**src/rtl/instr_fetch_if.sv**
```systemverilog
`default_nettype none
// ============================================================================
// Module      : instr_fetch_if
// Description : Fetch-stage bundle: imem request/response and the
//               instruction handshake toward control.
// Revision    : 1.0
// ============================================================================
interface instr_fetch_if #(
  parameter int XLEN = 32
);
  logic            imem_req;
  logic [XLEN-1:0] imem_addr;
  logic [XLEN-1:0] imem_rdata;
  logic            imem_ack;
  logic [XLEN-1:0] instr;
  logic [10:0]     ctrl_instr;
  logic [XLEN-1:0] pc_out;
  logic            instr_valid;
  logic            instr_ready;
  logic            branch;
  logic            zero;
  logic [XLEN-1:0] branch_target;

  modport master (
    output imem_req, imem_addr, instr, ctrl_instr, pc_out, instr_valid,
    input  imem_rdata, imem_ack, instr_ready, branch, zero, branch_target
  );

  modport slave (
    input  imem_req, imem_addr, instr, ctrl_instr, pc_out, instr_valid,
    output imem_rdata, imem_ack, instr_ready, branch, zero, branch_target
  );
endinterface
`default_nettype wire

```
**src/rtl/instr_fetch.sv**
```systemverilog
`default_nettype none
// ============================================================================
// Module      : instr_fetch
// Description : RV32 fetch stage: PC, one-outstanding imem request, captured
//               word with valid/ready handoff, BEQ redirect on retire.
// Revision    : 1.0
// ============================================================================
module instr_fetch #(
  parameter int              XLEN     = 32,
  parameter logic [XLEN-1:0] RESET_PC = '0,
  parameter int              TIMEOUT  = 15
) (
  input  logic          clk,
  input  logic          rst_n,
  instr_fetch_if.master bus,
  output logic          misalign_err,
  output logic          timeout_err
);

  localparam logic [3:0]      c_timeout = TIMEOUT[3:0];
  localparam logic [XLEN-1:0] c_pc_step = {{(XLEN-3){1'b0}}, 3'd4};

  typedef enum logic [1:0] {
    S_BOOT  = 2'd0,
    S_REQ   = 2'd1,
    S_VALID = 2'd2
  } state_t;

  state_t          r_state;
  state_t          w_state_nxt;
  logic            w_req;
  logic            w_valid;

  logic [XLEN-1:0] r_pc;
  logic [XLEN-1:0] r_instr;
  logic [XLEN-1:0] r_pc_out;
  logic [3:0]      r_wait_cnt;
  logic            r_misalign;
  logic            r_timeout;

  logic            w_capture;
  logic            w_retire;
  logic            w_taken;
  logic            w_misalign;
  logic [XLEN-1:0] w_pc_nxt;
  logic [3:0]      w_wait_inc;

  always_ff @(posedge clk or negedge rst_n) begin
    if (!rst_n) begin
      r_state <= S_BOOT;
    end else begin
      r_state <= w_state_nxt;
    end
  end

  always_comb begin
    w_state_nxt = r_state;
    w_req       = 1'b0;
    w_valid     = 1'b0;
    case (r_state)
      S_BOOT: begin
        w_state_nxt = S_REQ;
      end
      S_REQ: begin
        w_req = 1'b1;
        if (bus.imem_ack) begin
          w_state_nxt = S_VALID;
        end
      end
      S_VALID: begin
        w_valid = 1'b1;
        if (bus.instr_ready) begin
          w_state_nxt = S_REQ;
        end
      end
      default: begin
        w_state_nxt = S_BOOT;
      end
    endcase
  end

  assign w_capture  = (r_state == S_REQ) && bus.imem_ack;
  assign w_retire   = (r_state == S_VALID) && bus.instr_ready;
  assign w_taken    = w_retire && bus.branch && bus.zero;
  assign w_misalign = w_taken && (bus.branch_target[1:0] != 2'b00);
  // Taken targets are forced word-aligned; misalignment is only flagged.
  assign w_pc_nxt   = w_taken ? {bus.branch_target[XLEN-1:2], 2'b00} : r_pc + c_pc_step;
  assign w_wait_inc = (r_wait_cnt == 4'hF) ? 4'hF : r_wait_cnt + 4'd1;

  always_ff @(posedge clk or negedge rst_n) begin
    if (!rst_n) begin
      r_pc       <= RESET_PC;
      r_instr    <= '0;
      r_pc_out   <= '0;
      r_wait_cnt <= '0;
      r_misalign <= 1'b0;
      r_timeout  <= 1'b0;
    end else begin
      if (w_capture) begin
        r_instr  <= bus.imem_rdata;
        r_pc_out <= r_pc;
      end
      if ((r_state == S_REQ) && !bus.imem_ack) begin
        r_wait_cnt <= w_wait_inc;
        if (w_wait_inc == c_timeout) begin
          r_timeout <= 1'b1;
        end
      end
      if (w_retire) begin
        r_pc       <= w_pc_nxt;
        r_wait_cnt <= '0;
        if (w_misalign) begin
          r_misalign <= 1'b1;
        end
      end
    end
  end

  assign bus.imem_req    = w_req;
  assign bus.imem_addr   = r_pc;
  assign bus.instr       = r_instr;
  assign bus.ctrl_instr  = {r_instr[30], r_instr[14:12], r_instr[6:0]};
  assign bus.pc_out      = r_pc_out;
  assign bus.instr_valid = w_valid;
  assign misalign_err    = r_misalign;
  assign timeout_err     = r_timeout;

endmodule
`default_nettype wire

```
**src/flat_wrapper.sv**
```systemverilog
// flat-port wrapper written by rule: the top's interface ports become plain ports
module instr_fetch_flat 
#(
  parameter int              XLEN     = 32,
  parameter logic [XLEN-1:0] RESET_PC = '0,
  parameter int              TIMEOUT  = 15
)
  (clk, rst_n, misalign_err, timeout_err, bus_imem_req, bus_imem_addr, bus_instr, bus_ctrl_instr, bus_pc_out, bus_instr_valid, bus_imem_rdata, bus_imem_ack, bus_instr_ready, bus_branch, bus_zero, bus_branch_target);
  instr_fetch_if #(.XLEN(XLEN)) bus_i ();
  input  logic clk;
  input  logic rst_n;
  output logic misalign_err;
  output logic timeout_err;
  output wire logic [$bits(bus_i.imem_req)-1:0] bus_imem_req;
  output wire logic [$bits(bus_i.imem_addr)-1:0] bus_imem_addr;
  output wire logic [$bits(bus_i.instr)-1:0] bus_instr;
  output wire logic [$bits(bus_i.ctrl_instr)-1:0] bus_ctrl_instr;
  output wire logic [$bits(bus_i.pc_out)-1:0] bus_pc_out;
  output wire logic [$bits(bus_i.instr_valid)-1:0] bus_instr_valid;
  input wire logic [$bits(bus_i.imem_rdata)-1:0] bus_imem_rdata;
  input wire logic [$bits(bus_i.imem_ack)-1:0] bus_imem_ack;
  input wire logic [$bits(bus_i.instr_ready)-1:0] bus_instr_ready;
  input wire logic [$bits(bus_i.branch)-1:0] bus_branch;
  input wire logic [$bits(bus_i.zero)-1:0] bus_zero;
  input wire logic [$bits(bus_i.branch_target)-1:0] bus_branch_target;
  assign bus_imem_req = bus_i.imem_req;
  assign bus_imem_addr = bus_i.imem_addr;
  assign bus_instr = bus_i.instr;
  assign bus_ctrl_instr = bus_i.ctrl_instr;
  assign bus_pc_out = bus_i.pc_out;
  assign bus_instr_valid = bus_i.instr_valid;
  assign bus_i.imem_rdata = bus_imem_rdata;
  assign bus_i.imem_ack = bus_imem_ack;
  assign bus_i.instr_ready = bus_instr_ready;
  assign bus_i.branch = bus_branch;
  assign bus_i.zero = bus_zero;
  assign bus_i.branch_target = bus_branch_target;
  instr_fetch #(.XLEN(XLEN), .RESET_PC(RESET_PC), .TIMEOUT(TIMEOUT)) u_core (.clk(clk), .rst_n(rst_n), .bus(bus_i), .misalign_err(misalign_err), .timeout_err(timeout_err));
endmodule
```
**config.mk**
```make
export PLATFORM = asap7
export DESIGN_NAME = instr_fetch_flat
export DESIGN_NICKNAME = d
export VERILOG_FILES = /design/src/rtl/instr_fetch_if.sv /design/src/rtl/instr_fetch.sv /design/src/flat_wrapper.sv
export SDC_FILE = /design/constraint.sdc
export NUM_CORES = 1
export LEC_CHECK = 0
export BUFFER_PORTS_ARGS = -buffer_cell BUFx2_ASAP7_75t_R
export CORE_MARGIN = 0.75
export CORE_UTILIZATION = 57
export CORNER = BC
export DETAILED_ROUTE_END_ITERATION = 8
export PLACE_DENSITY_LB_ADDON = 0.05
export SLEW_MARGIN = 20
export SYNTH_ARGS = -nofsm -noshare
export SYNTH_HDL_FRONTEND = slang
export SYNTH_SLANG_ARGS = --single-unit
```
**constraint.sdc**
```tcl
# times in ps, capacitances in fF
create_clock -name clk -period 340 [get_ports clk]
set_clock_uncertainty 15 [all_clocks]
set_input_delay 68 -clock clk [delete_from_list [all_inputs] [get_ports clk]]
set_output_delay 68 -clock clk [all_outputs]
set_load 2 [all_outputs]
```
# == Word-level counts from Yosys, hierarchy flattened ==
# Cells that the tools add are included.
# word_totals
ff_bits,104
elab_cells,37
output_inout_bits,111
# classes
n_reduce_logical,13
add_sub_neg,2
eq_ne,6
muxes,9
# ops
operator,n
$add A32 B3 Y32 const B,1
$mux W32,1
$mux W4,3
$eq A4 B4 Y1 const B,2
$logic_and A1 B1 Y1,6
$pmux W2 S3,1
$reduce_and A2 Y1,3
$add A4 B1 Y4 const B,1
$mux W2,2
$ne A2 B2 Y1 const B,2
$reduce_bool A2 Y1,2
$eq A2 B1 Y1 const B,1
$eq A2 B2 Y1 const B,1
$logic_not A2 Y1,1
$mux W1,2
$logic_not A1 Y1,1

# == Depth between registers and ports, before layout ==
# Gate-level depths: netlist (run 1).
# logic_depth
word_depth,6
depth_mapped,7
ltp_nobuf,5

# == Least setup slack after synthesis (run 1) ==
# Ideal clock, no wire load.
# synth_path
path_kind,reg2reg
start,reg u_core.r_pc[2] (netlist: u_core.bus.imem_addr[2])
end,reg u_core.r_pc[22] (netlist: u_core.bus.imem_addr[22])
setup_slack_ps,97.1
setup_ps,14.9
synth_period_minus_slack_ps,242.9
t_required_ps,310.1
arrival_ps,212.9
stages_incl_launch_ff,7
path_buffers,1
cell_sequence,DFFASRHQNx1 OR4x1 BUFx6f OR5x2 OR4x1 OA211x2 NOR2x2
# synth_via
elab_chain_len,2
# synth_lines
item,line,text
start: declaration,instr_fetch.sv:34,logic [XLEN-1:0] r_pc;
start signal: assignment,instr_fetch.sv:110,r_pc <= w_pc_nxt;
$add A32 B3 Y32,instr_fetch.sv:87,"assign w_pc_nxt = w_taken ? {bus.branch_target[XLEN-1:2], 2'b00} : r_pc + c_pc_step;"
$mux W32,instr_fetch.sv:87,
# No other way between the ends.
# A chain may end at the register's enable or synchronous reset.

# == Worst setup path after layout (run 1) ==
# Ends and elaborated chain as after synthesis.

==> results.sh, run 1 <==
export IMPL_period_minus_slack_ps=265
export IMPL_mostFrequentLayoutCells="178 x BUFx2, 108 x INVx1, 100 x DFFASRHQNx1, 100 x TIEHIx1, 60 x AO21x1"
export IMPL_fin_nets=901
export IMPL_via_per_inst=6.85
export IMPL_cts_buffers=9
export IMPL_worstPathArrival_ps=286
export IMPL_grt_use_total=0.122
export IMPL_hold_viol=0
export IMPL_syn_inst=587
export IMPL_cts_buffer_depth=2
export IMPL_synth_cell_types=35
export IMPL_max_slew_worst_pin_slew_ps=176
export IMPL_critPathRequiredTime_ps=362
export IMPL_drt_wirelength_per_cell_um=1.91
export IMPL_ys_seq_area_frac=0.482
export IMPL_ys_async_sr_fraction=1.00
export IMPL_fin_crit_sh=0.778
export IMPL_drive_above_1_share=0.337
export IMPL_fin_util=0.712
export IMPL_syn2layout_area_growth_pct=23.2
export IMPL_synth_seq_cells=100
export IMPL_grt_pass1_wl_mm=2.79
export IMPL_diodes=0
export IMPL_finalSetupViolations=0
export IMPL_cts_hold_buf=0
export IMPL_final_common_cell="BUFx2"
export IMPL_worstSkewPairLatency_ps=51
export IMPL_ant_nets=0
export IMPL_portBuffers=176
export IMPL_place_gp_congestion=0.582
export IMPL_maxSlewViolCount=0
export IMPL_cap_viol_max_count=0
export IMPL_first_iter_violations=220
export IMPL_first_pass_iters=4
export IMPL_powerDensity_mw_per_mm2=23500
export IMPL_setup_tns_ps=0
export IMPL_worstSetupPathType="flip-flop to flip-flop"
export IMPL_grt_max_degree=49
export IMPL_post_place_cells=906
export IMPL_setup_ws_ps=75.4
export IMPL_stdcell_area_um2=96.9
export IMPL_stdcell_count=921
export IMPL_leakage_nw=45.1
export IMPL_grt_ovfl_total=0
export IMPL_hold_path_class="input pin to flip-flop"
export IMPL_cts_resized=0
export IMPL_chipWidth_um=13.2
export IMPL_cp_end_kind="flip-flop"
export IMPL_die_h_um=13.2
export IMPL_totalWireLength_mm=1.76
export IMPL_finalPower_mw=2.28
export IMPL_hold_worst_slack_ps=13.4
export IMPL_fp_row_count=43
export IMPL_io_pins=181
export IMPL_maxSlewHeadroom=0.451
export IMPL_crit_path_start_kind="flip-flop"
export IMPL_vdd_ir_drop_worst_uv=8750
export IMPL_fp_coreArea_um2=136
export IMPL_outcome="finished, final reports clean"
export IMPL_yosys_warnings=1
export IMPL_die_area_um2=175
export IMPL_rsz0062_at_grt="false"
export IMPL_critPathMaxFanout=9
export IMPL_cts_setup_buffers=0
export IMPL_syn_area_um2=78.6
export IMPL_initial_core_util=0.578
export IMPL_synth_avg_cell_area_um2=0.134
export IMPL_grt_pass1_vias=5919
export IMPL_drc_errors=0
export IMPL_pre_cts_slack_ps=81.3
export IMPL_synth_main_ff_cell="DFFASRHQNx1"
export IMPL_cts_tree="done"
export IMPL_post_dp_cell_area_um2=95.3
export IMPL_vias=6307
export IMPL_cts_max_level=3
export IMPL_clk_pin_slew_ps=23
export IMPL_root_buffer="BUFx4"
export IMPL_numClockSinks=100
export IMPL_fmax_mhz=3780
export IMPL_dp_hpwl_mm=1.33
critical path: stages, from the launching register on:
cell and delay [ps]:
DFFASRHQNx1 57, OR4x1 51, OR5x2 51, OR4x1 39, OA211x2 29, NOR2x2 8
path summary, 6_finish.rpt:
path / end / start / slack, ps / depth (start not counted)
worst max-delay path: u_core.bus.imem_addr[22] / u_core.bus.imem_addr[2] / 75 / 5
worst min-delay path: u_core.bus.instr[22] / bus_imem_rdata[22] / 13 / 2
worst max register to register: u_core.bus.imem_addr[22] / u_core.bus.imem_addr[2] / 75 / 5
worst min register to register: u_core.timeout_err / u_core.timeout_err / 24 / 1
max in group asynchronous: u_core.bus.instr[1] / rst_n / 195 / 2
min in group asynchronous: u_core.bus.pc_out[30] / rst_n / 18 / 1
Yosys cell counts (all sizes together), types with 2 or more instances:
cell type	instances	share of area
AOI21	3	0.0045
AO22	5	0.0085
OR5	7	0.011
AO32	21	0.031
NAND2	40	0.045
DFFASRHQN	100	0.48
OR3	21	0.024
OR2	9	0.011
BUF	55	0.055
AND2	10	0.011
OR4	20	0.026
OA21	48	0.062
AOI22	2	0.0037
INV	108	0.060
OA211	5	0.0074
OAI21	7	0.010
OAI22	6	0.011
AND5	2	0.0030
AO21	60	0.067
NOR2	45	0.051
AND3	8	0.0089
report_power, final:
part | total, mW | leakage, nW | switching [mW] | internal, mW
Sequential | 0.943 | 11.6 | 0.207 | 0.736
Clock | 0.239 | 1.14 | 0.148 | 0.0904
Combinational | 1.10 | 32.4 | 0.558 | 0.540
Total | 2.28 | 45.1 | 0.912 | 1.37
metal layers:
layer	vias up	track usage	wire length, µm
M5	0	0.0522	88
M3	605	0.246	857
M6	0	0	0
M2	3290	0.270	579
M4	111	0.0359	233
M7	-	0	0
M1	2301	-	-
kinds of logic (layout without fill, tap and decap cells):
kind of cell,count (synthesis),in the layout,synth area share
AOI/OAI and AO/OA,158,158,0.208
buffers and inverters,163,309,0.115
other,2,104,0.00111
DFF,100,100,0.482
and+or+nand+nor,164,164,0.194
sequential cells by signal, summed over array words and instances, names as in the netlist:
register,cells
u_core.bus.pc_out,30
u_core.timeout_err,1
u_core.r_state,2
u_core.misalign_err,1
u_core.bus.instr,32
u_core.r_wait_cnt,4
u_core.bus.imem_addr,30
layout make-up:
| class | count | area [µm²] |
|---|---|---|
| clock buffer | 12 | 1.24 |
| clock inverter | 3 | 0.277 |
| fill | 736 | 39.2 |
| inverter | 108 | 4.72 |
| multi-input combinational | 322 | 31.7 |
| sequential | 100 | 37.9 |
| tap | 86 | 2.51 |
| tie | 104 | 4.55 |
| timing repair buffer | 186 | 13.9 |
Power figures use the tool's default switching activity.
==> inputs of run 2 (changes only) <==
- CORE_UTILIZATION: 57 -> 48
- clock period: 340 -> 220 ps (I/O delays scaled with it)
==> results.sh, run 2 (synthesis results as in run 1) <==
export IMPL_post_dp_cell_area_um2=100
export IMPL_worstSkewPairLatency_ps=50
export IMPL_via_per_inst=6.47
export IMPL_grt_use_total=0.115
export IMPL_m2_usage=0.252
export IMPL_post_place_cells=961
export IMPL_critPathMaxFanout=4
export IMPL_grt_ovfl_total=0
export IMPL_first_iter_violations=189
export IMPL_vdd_ir_drop_worst_uv=7900
export IMPL_ant_nets=0
export IMPL_wl_m3_um=971
export IMPL_fp_row_count=47
export IMPL_cap_viol_max_count=0
export IMPL_mostFrequentLayoutCells="256 x BUFx2, 108 x INVx1, 100 x DFFASRHQNx1, 100 x TIEHIx1, 60 x AO21x1"
export IMPL_die_area_um2=204
export IMPL_dp_hpwl_mm=1.46
export IMPL_die_h_um=14.3
export IMPL_final_common_cell="BUFx2"
export IMPL_cts_max_level=3
export IMPL_maxSlewViolCount=0
export IMPL_reg2reg_depth=5
export IMPL_wl_m4_um=183
export IMPL_grt_pass1_vias=6409
export IMPL_first_pass_iters=4
export IMPL_totalWireLength_mm=1.95
export IMPL_r2r_slack_ps=-4
export IMPL_maxSlewHeadroom=0.806
export IMPL_holdPathEnd="u_core.bus.instr[14]"
export IMPL_io_pins=181
export IMPL_fp_coreArea_um2=162
export IMPL_busiest_layer="M2"
export IMPL_hold_viol=0
export IMPL_drive_above_1_share=0.429
export IMPL_violations="setup timing"
export IMPL_outcome="finished with violations"
export IMPL_rr_endpoint="u_core.bus.imem_addr[22]"
export IMPL_critPathSlowestCell="DFFASRHQNx1"
export IMPL_worstPathArrival_ps=247
export IMPL_grtUsagem4=0.0284
export IMPL_numClockSinks=100
export IMPL_setup_ws_ps=-4.04
export IMPL_initial_core_util=0.486
export IMPL_cts_tree="done"
export IMPL_clk_pin_slew_ps=23
export IMPL_critPathRequiredTime_ps=243
export IMPL_fmax_mhz=4460
export IMPL_max_slew_worst_pin_slew_ps=61.9
export IMPL_rsz0062_at_grt="true"
export IMPL_cp_end_kind="flip-flop"
export IMPL_grt_pass1_wl_mm=3.07
export IMPL_hold_path_class="input pin to flip-flop"
export IMPL_root_buffer="BUFx4"
export IMPL_crit_path_start_kind="flip-flop"
export IMPL_min_path_cells=3
export IMPL_powerDensity_mw_per_mm2=34700
export IMPL_largest_reg_flops=32
export IMPL_fin_nets=1032
export IMPL_path_cells="OR4x1, OR5x2, OR4x1, OA211x2, NOR2x2"
export IMPL_stdcell_area_um2=108
export IMPL_cts_buffer_depth=2
export IMPL_grt_max_degree=34
export IMPL_grtUsagem3=0.235
export IMPL_portBuffers=176
export IMPL_wl_m2_um=691
export IMPL_diodes=0
export IMPL_worstSetupPathType="flip-flop to flip-flop"
export IMPL_stdcell_count=1061
export IMPL_crit_top_cell="OR4x1"
export IMPL_finalSetupViolations=4
export IMPL_syn2layout_area_growth_pct=37.9
export IMPL_chipWidth_um=14.3
export IMPL_cts_buffers=9
export IMPL_leakage_nw=55.3
export IMPL_drc_errors=0
export IMPL_cpPeakStageDelay_ps=52
export IMPL_place_gp_congestion=0.584
export IMPL_min_delay_start="bus_imem_rdata[14]"
export IMPL_period_minus_slack_ps=224
export IMPL_drt_wirelength_per_cell_um=1.84
export IMPL_r2r_start="u_core.bus.imem_addr[9]"
export IMPL_vias=6869
export IMPL_fin_crit_sh=1.02
run 2: stage by stage:
stage	hold slack (ps)	setup TNS (ps)	total power, mW	utilization	worst slack, ps
finish	2.79	-8.40	3.76	0.670	-4.04
floorplan	12.1	-64.3	2.70	-	-17.2
CTS	0.0140	-8.18	3.75	0.659	-3.16
detailed placement	23.0	-4.20	3.33	0.619	-2.35
global placement	22.4	-0.444	3.31	0.619	-0.444
global route	0.109	-26.3	3.89	0.670	-5.98
run 2: cell type report:
type                            instances  area, µm²
Fill cell                             866       53.3
Tap cell                               94       2.74
Inverter                              108       4.72
Timing Repair Buffer                  317       24.7
Clock buffer                           10       1.15
Multi-Input combinational cell        322       31.8
Clock inverter                          6      0.846
Tie cell                              104       4.55
Sequential cell                       100       37.9
run 2: timing repair:
item                                    in CTS  in global routing
endpoints found under the hold margin       62                 19
gates resized for setup                      0                  4
hold buffers                                61                 19
pin swaps                                    4                 11
setup buffers                                1                  3
endpoints found under the setup margin       4                 14
run 2: critical path: cells and delay by family (launching register included):
| kind | cells | cell delay [ps] |
|---|---|---|
| flip-flops | 1 | 52 |
| AO/OA/AOI/OAI | 1 | 29 |
| AND/OR/NAND/NOR | 4 | 114 |
run 2: routing by layer:
metal | part of all wire | vias to the layer above
M7 | 0 | -
M6 | 0 | 0
M5 | 0.051 | 0
M4 | 0.094 | 127
M3 | 0.50 | 495
M2 | 0.35 | 3683
M1 | - | 2564
run 2: worst max path at each step:
| stage | start | to | slack (ps) | cells past startpoint |
|---|---|---|---|---|
| 2_1_floorplan | u_core.bus.imem_addr[2] | u_core.bus.imem_addr[22] | -17 | 6 |
| 3_3_place_gp | u_core.bus.imem_addr[5] | u_core.bus.imem_addr[22] | -0.4 | 5 |
| 3_5_place_dp | u_core.bus.imem_addr[5] | u_core.bus.imem_addr[22] | -2 | 5 |
| 4_1_cts | u_core.bus.imem_addr[3] | u_core.bus.imem_addr[22] | -3 | 5 |
| 5_1_grt | u_core.r_state[0] | bus_instr_valid | -6 | 2 |
| 6_report | u_core.bus.imem_addr[9] | u_core.bus.imem_addr[22] | -4 | 5 |
run 2: where the power goes:
part           leakage [nW]  switching, mW  internal (mW)
Sequential             11.6          0.201           1.14
Clock                  1.42          0.261          0.153
Combinational          42.3           1.03          0.979
Total                  55.3           1.49           2.27
==> inputs of run 3 (changes only) <==
- CORE_UTILIZATION: 48 -> 30
==> results.sh, run 3 (synthesis results as in run 1) <==
export IMPL_max_slew_worst_pin_slew_ps=108
export IMPL_multi_input_area_um2=31.8
export IMPL_ant_nets=0
export IMPL_worstPathArrival_ps=249
export IMPL_dp_hpwl_mm=1.62
export IMPL_first_pass_iters=3
export IMPL_critPathMaxFanout=6
export IMPL_power_frac_seq=0.352
export IMPL_fin_crit_sh=1.03
export IMPL_grt_max_degree=46
export IMPL_diodes=0
export IMPL_min_delay_start="bus_imem_rdata[29]"
export IMPL_vdd_ir_drop_worst_uv=10300
export IMPL_clk_pin_slew_ps=22
export IMPL_p_comb_frac=0.539
export IMPL_die_h_um=17.7
export IMPL_fillers=1397
export IMPL_outcome="finished with violations"
export IMPL_drc_errors=0
export IMPL_cts_tree="done"
export IMPL_chipWidth_um=17.7
export IMPL_fmax_mhz=4400
export IMPL_rsz0062_at_grt="true"
export IMPL_root_buffer="BUFx4"
export IMPL_hold_path_class="input pin to flip-flop"
export IMPL_fp_row_count=59
export IMPL_drt_wirelength_per_cell_um=1.94
export IMPL_switching_share=0.389
export IMPL_cp_end_kind="flip-flop"
export IMPL_grt_pass1_vias=6474
export IMPL_totalWireLength_mm=2.12
export IMPL_finalSetupViolations=3
export IMPL_holdPathEnd="u_core.bus.instr[29]"
export IMPL_mostFrequentLayoutCells="251 x BUFx2, 106 x INVx1, 100 x DFFASRHQNx1, 100 x TIEHIx1, 64 x BUFx3"
export IMPL_min_path_cells=3
export IMPL_setup_tns_ps=-10.4
export IMPL_die_area_um2=313
export IMPL_largest_reg_flops=32
export IMPL_r2r_slack_ps=-8
export IMPL_crit_path_start_kind="flip-flop"
export IMPL_register_area_um2=37.9
export IMPL_vias=6679
export IMPL_io_pins=181
export IMPL_leakage_nw=56.9
export IMPL_critPathRequiredTime_ps=242
export IMPL_cts_max_level=3
export IMPL_place_gp_congestion=0.535
export IMPL_period_minus_slack_ps=228
export IMPL_p_clk_frac=0.109
export IMPL_hold_viol=0
export IMPL_rr_endpoint="u_core.bus.imem_addr[22]"
export IMPL_fin_nets=1042
export IMPL_drive_above_1_share=0.436
export IMPL_cap_viol_max_count=0
export IMPL_setup_ws_ps=-7.50
export IMPL_grt_use_total=0.0820
export IMPL_p_int_mw=2.32
export IMPL_maxSlewHeadroom=0.662
export IMPL_initial_core_util=0.306
export IMPL_portBuffers=176
export IMPL_violations="setup timing"
export IMPL_syn2layout_area_growth_pct=40.1
export IMPL_via_per_inst=6.11
export IMPL_r2r_start="u_core.bus.imem_addr[5]"
export IMPL_grt_ovfl_total=0
export IMPL_fin_util=0.428
export IMPL_cts_buffers=9
export IMPL_p_sw_mw=1.48
export IMPL_pre_cts_slack_ps=-6.91
export IMPL_cts_buffer_depth=2
export IMPL_fp_coreArea_um2=257
export IMPL_final_common_cell="BUFx2"
export IMPL_first_iter_violations=122
export IMPL_maxSlewViolCount=0
export IMPL_reg2reg_depth=5
export IMPL_worstSkewPairLatency_ps=51
export IMPL_worstSetupPathType="flip-flop to flip-flop"
export IMPL_grt_pass1_wl_mm=3.34
export IMPL_numClockSinks=100
export IMPL_powerDensity_mw_per_mm2=34600
[run 3: changes by cell type in the layout (fill, tap and decap cells not counted), moves of 2 or more]
| cell | delta |
|---|---|
| BUFx3 | +15 |
| INVx1 | -2 |
| INVx2 | +2 |
| INVx5 | -4 |
| BUFx2 | -5 |
[run 3: final cells by class]
type,count,share of cell area
clock inverters,4,0.00516
flip-flops and latches,100,0.344
tie cells,104,0.0413
well taps,118,0.0313
inverters,108,0.0432
repair buffers,327,0.233
clock buffers,11,0.0126
multi-input cells,322,0.289
[run 3: stage by stage]
| step | cells | hold WS [ps] | area (µm²) | total power, mW |
|---|---|---|---|---|
| final | 1094 | 2.45 | 110 | 3.80 |
| after floorplan | 689 | 12.1 | 83.1 | 2.70 |
| after global placement | 997 | 22.5 | 102 | 3.36 |
| after global routing | 1094 | 0.0543 | 110 | 3.97 |
| after CTS | 1083 | 0.0852 | 109 | 3.83 |
| after detailed placement | 997 | 22.4 | 102 | 3.37 |
[run 3: metal layers]
| layer | global-route usage | vias up | routed length [µm] |
|---|---|---|---|
| M1 | - | 2583 | - |
| M2 | 0.191 | 3658 | 865 |
| M3 | 0.165 | 336 | 1030 |
| M4 | 0.0238 | 102 | 155 |
| M5 | 0.0217 | 0 | 65 |
| M6 | 0 | 0 | 0 |
| M7 | 0 | - | 0 |
[run 3: timing repair]
action	4_1_cts	5_1_grt
hold endpoints to repair	105	11
pin swaps	3	17
setup buffers	5	2
gates resized for setup	2	5
endpoints found under the setup margin	9	13
hold buffers	66	9
[run 3: power groups by stage]
stage | Sequential, mW | Clock (mW) | Combinational [mW]
after detailed placement | 1.36 | 0 | 2.01
after global placement | 1.36 | 0 | 2.01
after floorplan | 1.39 | 0 | 1.31
final | 1.34 | 0.416 | 2.05
after global routing | 1.36 | 0.448 | 2.16
after CTS | 1.34 | 0.426 | 2.07
[run 3: worst max path at each step]
stage               slack [ps]                    start                        to
finish                      -8  u_core.bus.imem_addr[5]  u_core.bus.imem_addr[22]
global route               -10  u_core.bus.imem_addr[5]  u_core.bus.imem_addr[22]
CTS                         -6  u_core.bus.imem_addr[5]  u_core.bus.imem_addr[22]
detailed placement          -7  u_core.bus.imem_addr[5]  u_core.bus.imem_addr[22]
global placement            -4  u_core.bus.imem_addr[5]  u_core.bus.imem_addr[22]
floorplan                  -17  u_core.bus.imem_addr[2]  u_core.bus.imem_addr[22]
[run 3: critical path, stage by stage, from the launching register on]
cell	delay, ps
DFFASRHQNx1	46
OR4x2	41
OR5x2	38
OR4x1	37
OA211x2	28
NOR2x2	8
